This run uses the IHP SG13G2 PDK with a modified .lib file. The gates' delay, capacitance and power values were changed, so the results differ from those of the original IHP SG13G2. The other PDK files (.lef, .gds, wire RC) are unchanged.

`src/rtl/map_lfsr_scan.sv`:
```
// Start/done sequencer: loads an operand, counts up to all-ones while stepping an XNOR LFSR,
// then captures the LFSR into dp. Optional continuous rerun, abort input and busy flag.
module map_lfsr_scan #(
  parameter int              DW   = 9,
  parameter int              SRW  = 8,
  parameter logic [SRW-1:0]  TAPS = 8'hB8,
  parameter logic [SRW-1:0]  SEED = '0,
  parameter bit              MODE = 1'b0
) (
  input  logic          clock,
  input  logic          reset,
  input  logic          start,
  input  logic          stop,
  input  logic [DW-1:0] n_in,
  output logic [DW-2:0] counter,
  output logic [SRW-1:0] sr,
  output logic [DW-1:0] dp,
  output logic          done,
  output logic          busy
);
  localparam int CW = DW - 1;

  typedef enum logic [1:0] {IDLE, LOAD, RUN, CAPTURE} state_t;

  state_t         state_reg, state_next;
  logic           startbuf_reg;
  logic [CW-1:0]  counter_reg, counter_next;
  logic [SRW-1:0] sr_reg, sr_next;
  logic [DW-1:0]  dp_reg, dp_next;
  logic           done_reg, done_next;
  logic           busy_reg, busy_next;
  logic           trigger;
  logic           fb;
  logic [SRW-1:0] tapped;

  for (genvar gi = 0; gi < SRW; gi++) begin : g_tap
    assign tapped[gi] = sr_reg[gi] & TAPS[gi];
  end

  // XNOR feedback keeps the all-zero seed from being a lock-up state
  assign fb      = ~^tapped;
  assign trigger = start & ~startbuf_reg;

  always_comb begin
    state_next   = state_reg;
    counter_next = counter_reg;
    sr_next      = sr_reg;
    dp_next      = dp_reg;
    done_next    = done_reg;
    case (state_reg)
      IDLE: begin
        if (trigger) begin
          state_next = LOAD;
          done_next  = 1'b0;
        end
      end
      LOAD: begin
        done_next = 1'b0;
        if (stop) begin
          state_next = IDLE;
        end else begin
          counter_next = n_in[DW-1:1];
          dp_next      = n_in;
          sr_next      = SEED;
          state_next   = RUN;
        end
      end
      RUN: begin
        if (stop) begin
          state_next = IDLE;
        end else if (&counter_reg) begin
          state_next = CAPTURE;
        end else begin
          counter_next = counter_reg + CW'(1);
          sr_next      = {sr_reg[SRW-2:0], fb};
        end
      end
      CAPTURE: begin
        dp_next            = '0;
        dp_next[SRW-1:0]   = sr_reg;
        done_next          = 1'b1;
        state_next         = MODE ? LOAD : IDLE;
      end
      default: state_next = IDLE;
    endcase
    busy_next = (state_next != IDLE);
  end

  always_ff @(posedge clock) begin
    // startbuf tracks start even in reset, so a start held high across reset release is not an edge
    startbuf_reg <= start;
    if (!reset) begin
      state_reg   <= IDLE;
      counter_reg <= '0;
      sr_reg      <= SEED;
      dp_reg      <= '0;
      done_reg    <= 1'b0;
      busy_reg    <= 1'b0;
    end else begin
      state_reg   <= state_next;
      counter_reg <= counter_next;
      sr_reg      <= sr_next;
      dp_reg      <= dp_next;
      done_reg    <= done_next;
      busy_reg    <= busy_next;
    end
  end

  assign counter = counter_reg;
  assign sr      = sr_reg;
  assign dp      = dp_reg;
  assign done    = done_reg;
  assign busy    = busy_reg;
endmodule

```
`config.mk`:
```
export PLATFORM = ihp-sg13g2
export DESIGN_NAME = map_lfsr_scan
export DESIGN_NICKNAME = d
export VERILOG_FILES = /design/src/rtl/map_lfsr_scan.sv
export SDC_FILE = /design/constraint.sdc
export NUM_CORES = 1
export LEC_CHECK = 0
export BUFFER_PORTS_ARGS = -buffer_cell sg13g2_buf_2
export CORE_MARGIN = 35
export CORE_UTILIZATION = 60
export CTS_BUF_LIST = sg13g2_buf_4
export DETAILED_ROUTE_END_ITERATION = 6
export HOLD_SLACK_MARGIN = 0.06
export LIB_FILES = /design/modified/sg13g2_stdcell_typ_1p20V_25C.lib
export PLACE_DENSITY_LB_ADDON = 0.15
export SLEW_MARGIN = 10
export SYNTH_ARGS = -nofsm -noshare
export SYNTH_HDL_FRONTEND = slang
export SYNTH_SLANG_ARGS = --single-unit
export TNS_END_PERCENT = 1
```
`constraint.sdc`:
```
create_clock -name clock -period 3.7 [get_ports clock]
set_input_delay 0.74 -clock clock [delete_from_list [all_inputs] [get_ports clock]]
set_output_delay 0.74 -clock clock [all_outputs]
set_load 0.05 [all_outputs]
```
`ihp-sg13g2_excerpts/config.mk`:
```
# Some lines of ihp-sg13g2/config.mk
# A value set with ?= is a default, which the design's own settings replace.
export DONT_USE_CELLS += \
sg13g2_lgcp_1 \
sg13g2_sighold \
sg13g2_slgcp_1 \
sg13g2_dfrbp_2
export CORE_MARGIN ?= 17.5
export PLACE_DENSITY ?= 0.65
export MIN_ROUTING_LAYER    ?= Metal2
export MAX_ROUTING_LAYER    ?= Metal5
```
`ihp-sg13g2_excerpts/tech.lef`:
```
# Some lines of ihp-sg13g2/lef/sg13g2_tech.lef
LAYER Metal1
  TYPE ROUTING ;
  DIRECTION HORIZONTAL ;
  PITCH 0.42 ;
  WIDTH 0.16 ;
END Metal1
LAYER Metal2
  TYPE ROUTING ;
  DIRECTION VERTICAL ;
  PITCH 0.48 ;
  WIDTH 0.20 ;
END Metal2
LAYER Metal3
  TYPE ROUTING ;
  DIRECTION HORIZONTAL ;
  PITCH 0.42 ;
  WIDTH 0.20 ;
END Metal3
LAYER Metal4
  TYPE ROUTING ;
  DIRECTION VERTICAL ;
  PITCH 0.48 ;
  WIDTH 0.20 ;
END Metal4
LAYER Metal5
  TYPE ROUTING ;
  DIRECTION HORIZONTAL ;
  PITCH 0.42 ;
  WIDTH 0.20 ;
END Metal5
# Some lines of ihp-sg13g2/lef/sg13g2_stdcell.lef
SITE CoreSite
  CLASS CORE ;
  SIZE 0.48 BY 3.78 ;
END CoreSite
```
`ihp-sg13g2_excerpts/setRC.tcl`:
```
# Some lines of ihp-sg13g2/setRC.tcl
# Resistance in kohm and capacitance in pF, per um of wire. Final timing uses extracted values instead.
set_layer_rc -layer Metal2 -resistance 2.53519E-03 -capacitance 1.69121E-04
set_layer_rc -layer Metal3 -resistance 1.54329E-03 -capacitance 1.82832E-04
set_layer_rc -layer Metal4 -resistance 6.31424E-04 -capacitance 1.66454E-04
set_layer_rc -layer Metal5 -resistance 6.84051E-04 -capacitance 8.57431E-05
set_wire_rc -signal -resistance 2.07259E-03 -capacitance 1.73072E-04
set_wire_rc -clock -resistance 2.48603E-03 -capacitance 1.44812E-04
```
`ihp-sg13g2_excerpts/modified/cells.lib`:
```
/* modified .lib (not the original values) */
/* Excerpt of the modified library that the flow read. Cells: for some kinds of gate, the type with
   the most total area after synthesis (run 1). Some cells of the worst setup path after layout (run
   1) are included. Some of that path's arcs have their delay table, with only the index points near
   the path's slews and loads. Where several tables fit an arc's edges, the slowest sets its delay;
   tables that set no delay on this path are left out. Further tables are examples, with their first
   few index points only. Other cells, attributes and tables are omitted. */
/* /design/modified/sg13g2_stdcell_typ_1p20V_25C.lib (modified) */
library (sg13g2_stdcell_typ_1p20V_25C) {
  delay_model : table_lookup;
  capacitive_load_unit (1,pf);
  leakage_power_unit : "1pW";
  time_unit : "1ns";
  voltage_unit : "1V";
  nom_voltage : 1.2;
  power_lut_template (POWER_7x7ds1) {
    variable_1 : input_transition_time;
    variable_2 : total_output_net_capacitance;
  }
  lu_table_template (TIMING_DELAY_7x7ds1) {
    variable_1 : input_net_transition;
    variable_2 : total_output_net_capacitance;
  }
  power_lut_template (passive_POWER_7x1ds1) {
    variable_1 : input_transition_time;
  }
  cell (sg13g2_a21oi_1) {
    area : 9.072;
    cell_leakage_power : 188.887;
    pin (Y) {
      direction : "output";
      function : "!((A1*A2)+B1)";
      timing () {
        related_pin : "A1";
        timing_sense : negative_unate;
        timing_type : combinational;
        cell_rise (TIMING_DELAY_7x7ds1) {
          index_1 ("0.0186, 0.0966, 0.174");
          index_2 ("0.001, 0.0234, 0.039");
          values ( \
            "0.0741181, 0.282351, 0.424603", \
            "0.114784, 0.333636, 0.476558", \
            "0.137044, 0.376754, 0.521495" \
          );
        }
      }
    }
    pin (A1) {
      direction : "input";
      capacitance : 0.00271253;
    }
    pin (A2) {
      direction : "input";
      capacitance : 0.00274454;
    }
    pin (B1) {
      direction : "input";
      capacitance : 0.00259046;
    }
  }
  cell (sg13g2_and2_1) {
    area : 9.072;
    cell_leakage_power : 154.123;
    pin (X) {
      direction : "output";
      function : "(A*B)";
      timing () {
        related_pin : "B";
        timing_sense : positive_unate;
        timing_type : combinational;
        cell_fall (TIMING_DELAY_7x7ds1) {
          index_1 ("0.0186, 0.0966");
          index_2 ("0.001, 0.0234");
          values ( \
            "0.103227, 0.198181", \
            "0.163575, 0.260429" \
          );
        }
      }
    }
    pin (A) {
      direction : "input";
      capacitance : 0.00226288;
    }
    pin (B) {
      direction : "input";
      capacitance : 0.00225715;
    }
  }
  cell (sg13g2_and4_1) {
    area : 14.5152;
    pin (X) {
      direction : "output";
      function : "(A*B*C*D)";
      timing () {
        related_pin : "C";
        timing_sense : positive_unate;
        timing_type : combinational;
        cell_rise (TIMING_DELAY_7x7ds1) {
          index_1 ("0.174, 0.3294, 0.6408");
          index_2 ("0.001, 0.0234, 0.039, 0.0648");
          values ( \
            "0.311742, 0.453958, 0.530502, 0.652628", \
            "0.368812, 0.516333, 0.59347, 0.71615", \
            "0.453931, 0.610695, 0.689023, 0.811472" \
          );
        }
      }
    }
    pin (A) {
      direction : "input";
      capacitance : 0.0021091;
    }
    pin (B) {
      direction : "input";
      capacitance : 0.00222125;
    }
    pin (C) {
      direction : "input";
      capacitance : 0.00221716;
    }
    pin (D) {
      direction : "input";
      capacitance : 0.00222424;
    }
  }
  cell (sg13g2_buf_1) {
    area : 7.2576;
    cell_leakage_power : 142.309;
    pin (X) {
      direction : "output";
      function : "A";
      timing () {
        related_pin : "A";
        timing_sense : positive_unate;
        timing_type : combinational;
        cell_rise (TIMING_DELAY_7x7ds1) {
          index_1 ("0.174, 0.3294");
          index_2 ("0.039, 0.0648");
          values ( \
            "0.267929, 0.357849", \
            "0.307732, 0.397246" \
          );
        }
      }
    }
    pin (A) {
      direction : "input";
      capacitance : 0.00219549;
    }
  }
  cell (sg13g2_dfrbpq_1) {
    area : 48.9888;
    cell_leakage_power : 673.881;
    pin (Q) {
      direction : "output";
      function : "IQ";
      timing () {
        related_pin : "CLK";
        timing_sense : non_unate;
        timing_type : rising_edge;
        cell_rise (TIMING_DELAY_7x7ds1) {
          index_1 ("0.0186, 0.0966, 0.174");
          index_2 ("0.0234, 0.039");
          values ( \
            "0.387723, 0.463526", \
            "0.454479, 0.530485", \
            "0.499188, 0.575174" \
          );
        }
      }
    }
    pin (CLK) {
      direction : "input";
      capacitance : 0.0034898;
      internal_power () {
        rise_power (passive_POWER_7x1ds1) {
          index_1 ("0.0186, 0.0966");
          values ( \
            "0.0128143, 0.0123662" \
          );
        }
      }
    }
    pin (D) {
      direction : "input";
      capacitance : 0.00178872;
    }
    pin (RESET_B) {
      direction : "input";
      capacitance : 0.00640919;
    }
    ff (IQ,IQN) {
      clear : "RESET_B'";
      clocked_on : "CLK";
      next_state : "D";
    }
  }
  cell (sg13g2_inv_1) {
    area : 5.4432;
    cell_leakage_power : 112.146;
    pin (Y) {
      direction : "output";
      function : "!(A)";
      timing () {
        related_pin : "A";
        timing_sense : negative_unate;
        timing_type : combinational;
        cell_rise (TIMING_DELAY_7x7ds1) {
          index_1 ("0.0186, 0.0966, 0.174");
          index_2 ("0.001, 0.0234, 0.039");
          values ( \
            "0.0306414, 0.126496, 0.190924", \
            "0.0593518, 0.189795, 0.25679", \
            "0.0736944, 0.239935, 0.314743" \
          );
        }
      }
    }
    pin (A) {
      direction : "input";
      capacitance : 0.00349829;
    }
  }
  cell (sg13g2_mux2_1) {
    area : 18.144;
    cell_leakage_power : 411.386;
    pin (X) {
      direction : "output";
      function : "(!S*A0)+(S*A1)";
      timing () {
        related_pin : "S";
        timing_sense : negative_unate;
        timing_type : combinational;
        when : "(A0 * !A1)";
        cell_fall (TIMING_DELAY_7x7ds1) {
          index_1 ("0.174, 0.3294");
          index_2 ("0.001, 0.0234");
          values ( \
            "0.342081, 0.458701", \
            "0.396094, 0.512881" \
          );
        }
      }
      internal_power () {
        related_pin : "S";
        rise_power (POWER_7x7ds1) {
          index_1 ("0.0186, 0.0966");
          index_2 ("0.001, 0.0234");
          values ( \
            "0.0120721, 0.0125783", \
            "0.0119506, 0.0124312" \
          );
        }
      }
    }
    pin (A0) {
      direction : "input";
      capacitance : 0.00291958;
    }
    pin (A1) {
      direction : "input";
      capacitance : 0.00302884;
    }
    pin (S) {
      direction : "input";
      capacitance : 0.00530283;
    }
  }
  cell (sg13g2_nand2_2) {
    area : 10.8864;
    pin (Y) {
      direction : "output";
      function : "!(A*B)";
      timing () {
        related_pin : "B";
        timing_sense : negative_unate;
        timing_type : combinational;
        cell_fall (TIMING_DELAY_7x7ds1) {
          index_1 ("0.0966, 0.174, 0.3294");
          index_2 ("0.001, 0.0468");
          values ( \
            "0.0774299, 0.229707", \
            "0.0954805, 0.272299", \
            "0.118041, 0.342226" \
          );
        }
      }
    }
    pin (A) {
      direction : "input";
      capacitance : 0.00615078;
    }
    pin (B) {
      direction : "input";
      capacitance : 0.00628444;
    }
  }
  cell (sg13g2_nand4_1) {
    area : 10.8864;
    cell_leakage_power : 82.4146;
    pin (Y) {
      direction : "output";
      function : "!(A*B*C*D)";
    }
    pin (A) {
      direction : "input";
      capacitance : 0.00315813;
    }
    pin (B) {
      direction : "input";
      capacitance : 0.00331137;
    }
    pin (C) {
      direction : "input";
      capacitance : 0.00333198;
    }
    pin (D) {
      direction : "input";
      capacitance : 0.00329927;
    }
  }
  cell (sg13g2_nor2_1) {
    area : 7.2576;
    cell_leakage_power : 150.092;
    pin (Y) {
      direction : "output";
      function : "!(A+B)";
      timing () {
        related_pin : "A";
        timing_sense : negative_unate;
        timing_type : combinational;
        cell_rise (TIMING_DELAY_7x7ds1) {
          index_1 ("0.0186, 0.0966, 0.174");
          index_2 ("0.001, 0.0234, 0.039");
          values ( \
            "0.0390115, 0.160813, 0.244307", \
            "0.0610179, 0.189757, 0.273533", \
            "0.0729752, 0.215012, 0.299856" \
          );
        }
      }
    }
    pin (A) {
      direction : "input";
      capacitance : 0.00273661;
    }
    pin (B) {
      direction : "input";
      capacitance : 0.00262715;
    }
  }
  cell (sg13g2_o21ai_1) {
    area : 9.072;
    cell_leakage_power : 210.222;
    pin (Y) {
      direction : "output";
      function : "!((A1+A2)*B1)";
      timing () {
        related_pin : "A2";
        timing_sense : negative_unate;
        timing_type : combinational;
        cell_rise (TIMING_DELAY_7x7ds1) {
          index_1 ("0.0186, 0.0966");
          index_2 ("0.001, 0.0234");
          values ( \
            "0.0900651, 0.333201", \
            "0.135362, 0.388068" \
          );
        }
      }
      internal_power () {
        related_pin : "B1";
        rise_power (POWER_7x7ds1) {
          index_1 ("0.0186, 0.0966");
          index_2 ("0.001, 0.0234, 0.039");
          values ( \
            "0.00163983, 0.00213711, 0.00212973", \
            "0.00149133, 0.00190857, 0.0019463" \
          );
        }
      }
    }
    pin (A1) {
      direction : "input";
      capacitance : 0.00286582;
    }
    pin (A2) {
      direction : "input";
      capacitance : 0.00283951;
    }
    pin (B1) {
      direction : "input";
      capacitance : 0.00272819;
    }
  }
  cell (sg13g2_or2_1) {
    area : 9.072;
    cell_leakage_power : 110.299;
    pin (X) {
      direction : "output";
      function : "(A+B)";
      timing () {
        related_pin : "A";
        timing_sense : positive_unate;
        timing_type : combinational;
        cell_rise (TIMING_DELAY_7x7ds1) {
          index_1 ("0.0186, 0.0966, 0.174");
          index_2 ("0.001, 0.0234, 0.039");
          values ( \
            "0.0665127, 0.144362, 0.195613", \
            "0.110366, 0.188833, 0.240147", \
            "0.138646, 0.21814, 0.269405" \
          );
        }
      }
    }
    pin (A) {
      direction : "input";
      capacitance : 0.00316;
    }
    pin (B) {
      direction : "input";
      capacitance : 0.00294031;
    }
  }
  cell (sg13g2_tiehi) {
    area : 7.2576;
    cell_leakage_power : 54.0015;
    pin (L_HI) {
      direction : "output";
      function : "1";
    }
  }
  cell (sg13g2_xnor2_1) {
    area : 14.5152;
    cell_leakage_power : 257.092;
    pin (Y) {
      direction : "output";
      function : "!(A^B)";
      timing () {
        related_pin : "A";
        timing_sense : non_unate;
        timing_type : combinational;
        cell_rise (TIMING_DELAY_7x7ds1) {
          index_1 ("0.0186, 0.0966");
          index_2 ("0.001, 0.0234");
          values ( \
            "0.0897536, 0.307585", \
            "0.135197, 0.360662" \
          );
        }
      }
    }
    pin (A) {
      direction : "input";
      capacitance : 0.00483474;
    }
    pin (B) {
      direction : "input";
      capacitance : 0.00437595;
    }
  }
}
```
The following results are with the modified .lib, not the original.
# The excerpt's cells in the synthesized netlist (run 1)
# synth_cells_by_type
lib_cell	count	area_um2
dfrbpq_1	30	1469.7
o21ai_1	28	254.0
mux2_1	10	181.4
and2_1	18	163.3
nor2_1	20	145.2
a21oi_1	15	136.1
nand4_1	5	54.4
buf_1	7	50.8
inv_1	8	43.5
xnor2_1	3	43.5
or2_1	3	27.2
and4_1	1	14.5
nand2_2	1	10.9
tiehi	1	7.3
types not in the excerpt (14)	40	424.5
total	190	3026.4

# Slew, load and delay along the final worst setup path (run 1)
# Loads are pin plus wire capacitance. Wire resistance can move a delay away from a plain table lookup.
# layout_path_start
path_type	register to register
launch_clk_at_ns	0.2902
# layout_path_arcs
lib_cell	pins	edges	wire_delay_in_ns	input_transition_ns	fanout	output_load_pF	cell_delay_ns
dfrbpq_1	CLK -> Q	rise -> rise	0.0000	0.0555	6	0.0263	0.4332
and4_1	C -> X	rise -> rise	0.0002	0.1968	5	0.0247	0.4695
nand2_2	B -> Y	rise -> fall	0.0002	0.2020	1	0.0034	0.1095
o21ai_1	A2 -> Y	fall -> rise	0.0000	0.0593	3	0.0146	0.2639
buf_1	A -> X	rise -> rise	0.0002	0.3132	8	0.0488	0.3373
mux2_1	S -> X	rise -> fall	0.0003	0.2554	1	0.0059	0.3957
and2_1	B -> X	fall -> fall	0.0001	0.0820	1	0.0029	0.1606
# layout_path_end
arrival_time_ns	2.4608
required_time_ns	3.7865
path_slack_ns	1.3257

The following results are with the modified .lib, not the original.
==> results of run 1 <==
==> report_power, final <==
group / internal (W) / switching, W
Sequential: 0.000519 / 0.00000467
Clock: 0.000129 / 0.0000846
Combinational: 0.0000203 / 0.0000354
==> logic make-up (layout without fill, tap and decap cells) <==
family | after synthesis | count (layout) | share of synthesized area, %
compound gates | 47 | 47 | 14.6
mux | 10 | 10 | 6.00
other cells | 1 | 30 | 0.240
flops | 30 | 30 | 48.6
buf+inv | 18 | 69 | 5.40
simple gates | 81 | 81 | 23.8
xor+xnor | 3 | 3 | 1.44
==> worst max-delay path, cell delays in order (launching register included) <==
cell	delay [ns]
dfrbpq_1	0.43
and4_1	0.47
nand2_2	0.11
o21ai_1	0.26
buf_1	0.34
mux2_1	0.40
and2_1	0.16
==> layout by cell type (no fill, tap or decap), types with 11 or more instances in the layout <==
cell type | synthesis | routed
dfrbpq_1 | 30 | 30
and2_1 | 18 | 18
a21oi_1 | 15 | 15
o21ai_1 | 28 | 28
buf_2 | 1 | 39
buf_1 | 7 | 11
buf_4 | 1 | 11
nor2_1 | 20 | 20
nor3_1 | 14 | 14
tiehi | 1 | 30
==> layer usage <==
layer   wire length, um  up-vias
Metal4              227        0
Metal5                0        -
Metal2             3160      667
Metal3             3010       35
Metal1                -      814
==> per-stage QoR <==
| stage | setup slack (ns) | hold WS (ns) |
|---|---|---|
| global route | 1.17 | 0.490 |
| floorplan | 1.37 | 0.572 |
| global placement | 1.45 | 0.452 |
| CTS | 1.34 | 0.478 |
| detailed placement | 1.37 | 0.454 |
| finish | 1.33 | 0.474 |
==> final cells by class <==
cell class | instances | share of cell area, %
Tie cell | 30 | 5.87
Clock buffer | 11 | 4.30
Inverter | 8 | 1.17
Sequential cell | 30 | 39.6
Timing Repair Buffer | 50 | 11.7
Multi-Input combinational cell | 141 | 37.4
==> worst min-delay path by stage <==
stage	start	end	depth (start not counted)
finish	dp[1]	dp[1]	2
global route	dp[2]	dp[2]	2
CTS	dp[2]	dp[2]	2
detailed placement	dp[2]	dp[2]	2
global placement	dp[2]	dp[2]	2
floorplan	startbuf_reg	state_reg[0]	4
==> out/qor.yml, run 1 <==
outcome:
  run_status: "completed"
pwr:
  vdd.ir_drop.worst_uv: 2260
  power.density_nw_per_um2: 214
  fin_total_pwr_w: 0.000793
  static-leakage-power_nw: 102
die:
  core_um2: 4800
  starting_density_of_the_core_pct: 63.0
  io_pins: 40
  die_area_um2: 19900
  num_tap_cells: 0
  die-height_um: 141
  die_width_um: 141
  number_of_placement_rows: 18
sta:
  drv_fanout: 0
  final-max-slew-violation-count: 0
  finalSetupViolCount: 0
  max_slew_margin_pct: 81.6
  clock-skew-final_ns: 0.00797
  worst_pin_slew_ns: 0.462
  grt_setup_unrepaired: "no"
  final_period_minus_worst_setup_slack_ns: 2.37
  fmax_ghz: 0.421
  hold_viol_final: 0
  final_tns_setup_ns: 0
  fin_crit_sh_pct: 64.2
routing:
  mean_routed_wirelength_per_cell_um: 23.7
  total_drc_errors_in_the_routed_layout: 0
  ant_nets: 0
  route.final.wire_length_um: 6390
  initialDrtViolationCount: 70
  drt-vias-per-instance: 5.61
  first_pass_iters: 5
  route.vias.total: 1516
critical_path:
  cp_max_fo: 8
  critPathCapture: "sr[4]"
  startpoint_type: "register"
  end_kind: "register"
  crit-reg2reg-launch: "counter[2]"
  timing.reg2reg.worst_path_depth: 6
  arrival_ns: 2.46
  worstSetupStartpoint: "counter[2]"
  worst-r2r-setup-slack_ns: 1.33
  worst-endpoint-required_ns: 3.79
  critical_path.reg2reg.endpoint: "sr[4]"
  crit_type: "register to register"
clock_tree:
  cts_resized: 0
  clk_pin_slew_ns: 0.06
  cts_inserted_buffers: 9
  clk_latency_ns: 0.29
  h-tree-depth: 3
  postCtsHoldBufs: 0
  cts_buffer_depth: 2
  cts.root.buffer_cell: "buf_4"
  cts_setup_buffers: 0
  clock_sinks: 30
  cts_tree: "built"
logic_synthesis:
  ys_dominant_reg_cell: "dfrbpq_1"
  post_synth_inst_count: 190
  synth_warnings: 1
  synth_area_per_cell_um2: 15.9
  synth_top_area_share_pct: 48.6
  netlist-cell-type-count: 28
  synth_commonest_cells: "30 x dfrbpq_1, 28 x o21ai_1, 20 x nor2_1, 18 x and2_1, 15 x a21oi_1"
  syn_area_um2: 3030
  synth_largest_area_cell: "dfrbpq_1"
  post_synth_main_area_contributors: "dfrbpq_1 49%, o21ai_1 8.4%, mux2_1 6.0%"
  ys_seq_area_share_pct: 48.6
  ys_ff_latch: 30
  yosys.cell_count.top_type: "dfrbpq_1"
place:
  place_hpwl_um: 5170
  placed_cell_area_um2: 3550
  placed_cells_incl_taps: 259
  routabilityCongestion: 0.492
  numPortBuffers: 39
finish:
  synthesis_to_finish_area_growth_pct: 22.6
  sequential_cell_area_um2: 1470
  final_cells: 270
  design.final.nets: 283
  utilization_pct: 77.3
  post-route-cell-area_um2: 3710
  count_of_fill_cells_added_during_filler_insertion: 218
  post_route_cells_drive_above_1_share_pct: 19.3
  multiInputGateArea_um2: 1390
  largest_register_ff_count: 9
  antenna_cells: 0
grt:
  via_count_of_the_first_global_routing_pass: 1522
  grt_busiest_layer: "Metal2"
  grt_antenna_before_repair: 0
  grtUsageTotal_pct: 4.49
  grt.metal4_usage_pct: 0
  globalRoutemetal3Util_pct: 7.57
  globalRoutemetal2Util_pct: 10.7
  global_route_wire_length_before_repair_um: 9720
  grt_max_degree: 9
  globalRouteOverflowTotal: 0
min_path:
  min-delay-path-class: "register to register"
run:
  max_cap_viol_count: 0
(Power assumes the default switching activity.)
==> run 2: changes to the inputs <==
Settings changed: CORE_ASPECT_RATIO set to 1.4, CORE_UTILIZATION 60 to 56.
Clock period 3.7 ns to 2.2 ns, I/O delays scaled along.
The following results are with the modified .lib, not the original.
==> run 2 against run 1 <==
  * Largest power group unchanged
  * Cell count rose by 5.2%
  * Worst setup slack lost 1.2 ns
  * Global-route usage shrank 0.070 points
  * Largest cell class unchanged
==> out/qor.yml, run 2 (same netlist as run 1, synthesis figures left out) <==
sta:
  fmax_ghz: 0.491  # was 0.421 GHz
  clock-skew-final_ns: 0.00849  # was 0.00797 ns
  worst_pin_slew_ns: 0.487  # was 0.462 ns
  hold_viol_final: 0  # unchanged
  max_slew_margin_pct: 80.6  # was 81.6%
  final_tns_setup_ns: 0  # unchanged
  worst_hold_check_slack_ns: 0.287  # was 0.474 ns
  grt_setup_unrepaired: "no"  # unchanged
  final_period_minus_worst_setup_slack_ns: 2.04  # was 2.37 ns
  drv_fanout: 0  # unchanged
  fin_crit_sh_pct: 92.5  # was 64.2%
  finalSetupViolCount: 0  # unchanged
  final-max-slew-violation-count: 0  # unchanged
routing:
  mean_routed_wirelength_per_cell_um: 23.2  # was 23.7 um
  ant_nets: 0  # unchanged
  route.vias.total: 1515  # was 1516
  route.final.wire_length_um: 6590  # was 6390 um
  first_pass_iters: 4  # was 5
  total_drc_errors_in_the_routed_layout: 0  # unchanged
  drt-vias-per-instance: 5.33  # was 5.61
  initialDrtViolationCount: 102  # was 70
clock_tree:
  cts_inserted_buffers: 9  # unchanged
  clk_pin_slew_ns: 0.05  # was 0.06 ns
  h-tree-depth: 3  # unchanged
  cts.root.buffer_cell: "buf_4"  # unchanged
  clk_latency_ns: 0.29  # about the same
  cts_tree: "built"  # unchanged
  cts_buffer_depth: 2  # unchanged
  clock_sinks: 30  # unchanged
  cts_setup_buffers: 0  # unchanged
critical_path:
  cp_cell_sequence: "and4_1 -> nand2_2 -> o21ai_1 -> buf_2 -> mux2_1 -> and2_1"  # was and4_1 -> nand2_2 -> o21ai_1 -> buf_1 -> mux2_1 -> and2_1
  startpoint_type: "register"  # unchanged
  end_kind: "register"  # unchanged
  arrival_ns: 2.13  # was 2.46 ns
  crit_type: "register to register"  # unchanged
  timing.reg2reg.worst_path_depth: 6  # unchanged
  largest_stage_delay_worst_path_ns: 0.39  # was 0.47 ns
  worst-endpoint-required_ns: 2.29  # was 3.79 ns
  crit_buf_inv: 1  # unchanged
  cp_max_stage_cell: "dfrbpq_2"  # was and4_1
  cpLargestDelayFamily: "simple AND/OR/NAND/NOR gates"  # unchanged
  worstSetupPathDepth: 6  # unchanged
  cp_max_fo: 8  # unchanged
die:
  core_um2: 5150  # was 4800 um2
  starting_density_of_the_core_pct: 58.8  # was 63.0%
  io_pins: 40  # unchanged
  num_tap_cells: 0  # unchanged
  die_area_um2: 20700  # was 19900 um2
  die-height_um: 157  # was 141 um
  die_width_um: 132  # was 141 um
  number_of_placement_rows: 22  # was 18
grt:
  grt_max_degree: 9  # unchanged
  grt_antenna_before_repair: 0  # unchanged
  globalRouteOverflowTotal: 0  # unchanged
  via_count_of_the_first_global_routing_pass: 1480  # was 1522
  global_route_wire_length_before_repair_um: 9860  # was 9720 um
  grtUsageTotal_pct: 4.42  # was 4.49%
outcome:
  run_status: "completed"  # unchanged
place:
  place_hpwl_um: 5460  # was 5170 um
  routabilityCongestion: 0.500  # was 0.492
  placed_cell_area_um2: 3620  # was 3550 um2
  numPortBuffers: 39  # unchanged
finish:
  multiInputGateArea_um2: 1390  # unchanged
  antenna_cells: 0  # unchanged
  layout_commonest_cell: "buf_2"  # unchanged
  utilization_pct: 74.0  # was 77.3%
  sequential_cell_area_um2: 1480  # was 1470 um2
  synthesis_to_finish_area_growth_pct: 26.0  # was 22.6%
  post-route-cell-area_um2: 3810  # was 3710 um2
  post_route_cells_drive_above_1_share_pct: 20.1  # was 19.3%
  design.final.nets: 292  # was 283
  largest_register_ff_count: 9  # unchanged
  count_of_fill_cells_added_during_filler_insertion: 261  # was 218
  commonest_non_fill_non_tap_cells_in_the_layout: "40 x buf_2, 30 x tiehi, 28 x o21ai_1, 26 x dfrbpq_1, 20 x nor2_1"  # was 39 x buf_2, 30 x dfrbpq_1, 30 x tiehi, 28 x o21ai_1, 20 x nor2_1
pwr:
  vdd.ir_drop.worst_uv: 4110  # was 2260 uV
  power.density_nw_per_um2: 355  # was 214 nW/um2
  static-leakage-power_nw: 114  # was 102 nW
  fin_total_pwr_w: 0.00135  # was 0.000793 W
min_path:
  whs_path_depth: 1  # was 2
  min-delay-path-class: "input pin to register"  # was register to register
run:
  max_cap_viol_count: 0  # unchanged
==> run 2: area by class of cell <==
cell class                 instances  share of cell area [%]
inverter                           8                    1.14
timing repair buffer              59                    13.1
clock buffer                      11                    4.19
tie                               30                    5.71
sequential                        30                    38.7
multi-input combinational        141                    36.4
clock inverter                     5                   0.714
==> run 2: repair_timing <==
item                                    CTS  global route
gates resized for setup                   0             1
endpoints found under the setup margin    0             7
hold buffers                              0             0
==> run 2: worst paths after layout <==
check | slack, ns | end | start
hold / removal | 0.29 | startbuf_reg | start
hold reg to reg | 0.48 | dp[0] | dp[0]
setup / recovery | 0.16 | sr[6] | counter[2]
setup reg to reg | 0.16 | sr[6] | counter[2]
==> run 2: stage by stage <==
step           cells  setup slack (ns)
2_1_floorplan    219           0.00481
3_3_place_gp     268             0.165
3_5_place_dp     268            0.0630
4_1_cts          284            0.0358
5_1_grt          284            0.0501
6_report         284             0.165
==> run 2: power breakdown <==
group / switching (W) / internal (W)
sequential: 0.00000653 / 0.000873
clock: 0.000151 / 0.000225
combinational: 0.0000620 / 0.0000356
total: 0.000219 / 0.00113
==> run 2: metal layers <==
metal,wire (um),share of wire [%],global-route usage (%),vias up
Metal1,-,-,-,836
Metal2,3520,53,11.2,640
Metal3,2890,44,6.97,39
Metal4,184,2.8,0,0
Metal5,0,0,0,-
==> run 3: changes to the inputs <==
Settings changed: RECOVER_POWER set to 25.
The following results are with the modified .lib, not the original.
==> run 3 against run 2 <==
  * Worst hold slack improved by 0.0017 ns
  * Die area stayed put
  * Sequential power is essentially flat
  * Maximum frequency grew 0.22%
  * Design area is 0.57% lower
==> out/qor.yml, run 3 (same netlist as run 1, synthesis figures left out) <==
routing:
  total_drc_errors_in_the_routed_layout: 0  # unchanged
  initialDrtViolationCount: 100  # was 102
  mean_routed_wirelength_per_cell_um: 23.2  # about the same
  wl_metal4_um: 181  # was 184 um
  first_pass_iters: 4  # unchanged
  drt-vias-per-instance: 5.34  # was 5.33
  detail_route.wirelength.metal2_um: 3520  # about the same
  route.final.wire_length_um: 6590  # about the same
  ant_nets: 0  # unchanged
  metal3_length_um: 2890  # about the same
  route.vias.total: 1516  # was 1515
pwr:
  vdd.ir_drop.worst_uv: 4100  # was 4110 uV
  static-leakage-power_nw: 113  # was 114 nW
  power.density_nw_per_um2: 356  # was 355 nW/um2
critical_path:
  critical_path.reg2reg.endpoint: "sr[6]"  # unchanged
  crit-reg2reg-launch: "counter[2]"  # unchanged
  end_kind: "register"  # unchanged
  startpoint_type: "register"  # unchanged
  timing.reg2reg.worst_path_depth: 6  # unchanged
  cp_max_fo: 8  # unchanged
  arrival_ns: 2.12  # was 2.13 ns
  worst-endpoint-required_ns: 2.29  # about the same
  worst-r2r-setup-slack_ns: 0.17  # was 0.16 ns
  crit_type: "register to register"  # unchanged
die:
  number_of_placement_rows: 22  # unchanged
  starting_density_of_the_core_pct: 58.8  # unchanged
  die_area_um2: 20700  # unchanged
  num_tap_cells: 0  # unchanged
  io_pins: 40  # unchanged
  die_width_um: 132  # unchanged
  core_um2: 5150  # unchanged
  die-height_um: 157  # unchanged
sta:
  finalSetupViolCount: 0  # unchanged
  clock-skew-final_ns: 0.00855  # was 0.00849 ns
  worst_pin_slew_ns: 0.486  # was 0.487 ns
  grt_setup_unrepaired: "no"  # unchanged
  final-max-slew-violation-count: 0  # unchanged
  fin_crit_sh_pct: 92.3  # was 92.5%
  worst_slack_ns: 0.169  # was 0.165 ns
  drv_fanout: 0  # unchanged
  max_slew_margin_pct: 80.6  # about the same
  final_tns_setup_ns: 0  # unchanged
  final_period_minus_worst_setup_slack_ns: 2.03  # was 2.04 ns
  fmax_ghz: 0.492  # was 0.491 GHz
  hold_viol_final: 0  # unchanged
clock_tree:
  clock_sinks: 30  # unchanged
  clk_latency_ns: 0.29  # about the same
  cts_inserted_buffers: 9  # unchanged
  cts_tree: "built"  # unchanged
  cts_buffer_depth: 2  # unchanged
  cts.root.buffer_cell: "buf_4"  # unchanged
  clk_pin_slew_ns: 0.05  # about the same
  h-tree-depth: 3  # unchanged
min_path:
  min-delay-path-class: "input pin to register"  # unchanged
  whs_path_depth: 1  # unchanged
  min_to: "startbuf_reg"  # unchanged
  worst_hold_startpoint: "start"  # unchanged
grt:
  globalRoutemetal3Util_pct: 6.97  # unchanged
  globalRouteOverflowTotal: 0  # unchanged
  grt.metal4_usage_pct: 0  # unchanged
  grt_antenna_before_repair: 0  # unchanged
  global_route_wire_length_before_repair_um: 9860  # unchanged
  grt_busiest_layer: "Metal2"  # unchanged
  grt_max_degree: 9  # unchanged
  via_count_of_the_first_global_routing_pass: 1480  # unchanged
  grtUsageTotal_pct: 4.42  # unchanged
  globalRoutemetal2Util_pct: 11.2  # unchanged
finish:
  synthesis_to_finish_area_growth_pct: 25.2  # was 26.0%
  largest_register_ff_count: 9  # unchanged
  antenna_cells: 0  # unchanged
  design.final.nets: 292  # unchanged
  commonest_non_fill_non_tap_cells_in_the_layout: "31 x buf_1, 30 x tiehi, 28 x o21ai_1, 28 x buf_2, 26 x dfrbpq_1"  # was 40 x buf_2, 30 x tiehi, 28 x o21ai_1, 26 x dfrbpq_1, 20 x nor2_1
  layout_commonest_cell: "buf_1"  # was buf_2
  post_route_cells_drive_above_1_share_pct: 15.8  # was 20.1%
place:
  place_hpwl_um: 5460  # unchanged
  numPortBuffers: 39  # unchanged
  routabilityCongestion: 0.500  # unchanged
  place_ws_ns: 0.0630  # unchanged
outcome:
  run_status: "completed"  # unchanged
run:
  max_cap_viol_count: 0  # unchanged
## run 3: cell types whose count changed in the layout (fill, tap and decap cells not counted)
| cell | before | now |
|---|---|---|
| buf_1 | 19 | 31 |
| buf_2 | 40 | 28 |
## run 3: metrics by stage
| step | std cells | area (um2) | total power (W) | hold WS, ns | util [%] |
|---|---|---|---|---|---|
| after global placement | 268 | 3620 | 0.000988 | 0.449 | 70.4 |
| after global routing | 284 | 3790 | 0.00139 | 0.272 | 73.6 |
| after floorplan | 219 | 3240 | 0.000957 | 0.496 | - |
| after detailed placement | 268 | 3620 | 0.000990 | 0.457 | 70.4 |
| final | 284 | 3790 | 0.00135 | 0.288 | 73.6 |
| after CTS | 284 | 3810 | 0.00136 | 0.277 | 74.0 |
## run 3: worst max-delay path by stage
stage / start / endpoint / slack, ns / depth (start not counted)
3_5_place_dp: counter[2] / sr[6] / 0.06 / 6
4_1_cts: counter[2] / sr[6] / 0.04 / 6
6_report: counter[2] / sr[6] / 0.17 / 6
5_1_grt: counter[2] / sr[6] / 0.05 / 6
2_1_floorplan: counter[4] / sr[6] / 0.005 / 6
3_3_place_gp: counter[3] / sr[4] / 0.17 / 6
## run 3: area by class of cell
type	count	area [um2]
Clock buffer	11	160
Clock inverter	5	27.2
Sequential cell	30	1480
Inverter	8	43.5
Multi-Input combinational cell	141	1390
Timing Repair Buffer	59	479
Tie cell	30	218
Fill cell	268	1360
## run 3: worst max-delay path, stage by stage, from the launching register on
cell and delay [ns]:
dfrbpq_2 0.39, and4_1 0.34, nand2_2 0.09, o21ai_1 0.23
buf_2 0.27, mux2_1 0.35, and2_1 0.16
## run 3: per-layer routing
| layer | up-vias | part of all wire, % |
|---|---|---|
| Metal1 | 836 | - |
| Metal2 | 645 | 53 |
| Metal3 | 35 | 44 |
| Metal4 | 0 | 2.7 |
| Metal5 | - | 0 |
## run 3: repair_timing
| item | in CTS | in global routing |
|---|---|---|
| hold buffers | 0 | 0 |
| setup buffers | 0 | 0 |
| gates resized for setup | 0 | 1 |
| endpoints found under the setup margin | 0 | 7 |
## run 3: power breakdown
group           total, W  internal (W)  switching (W)
registers       0.000879      0.000873     0.00000639
clock network   0.000376      0.000225       0.000151
logic          0.0000955     0.0000336      0.0000619
total            0.00135       0.00113       0.000219
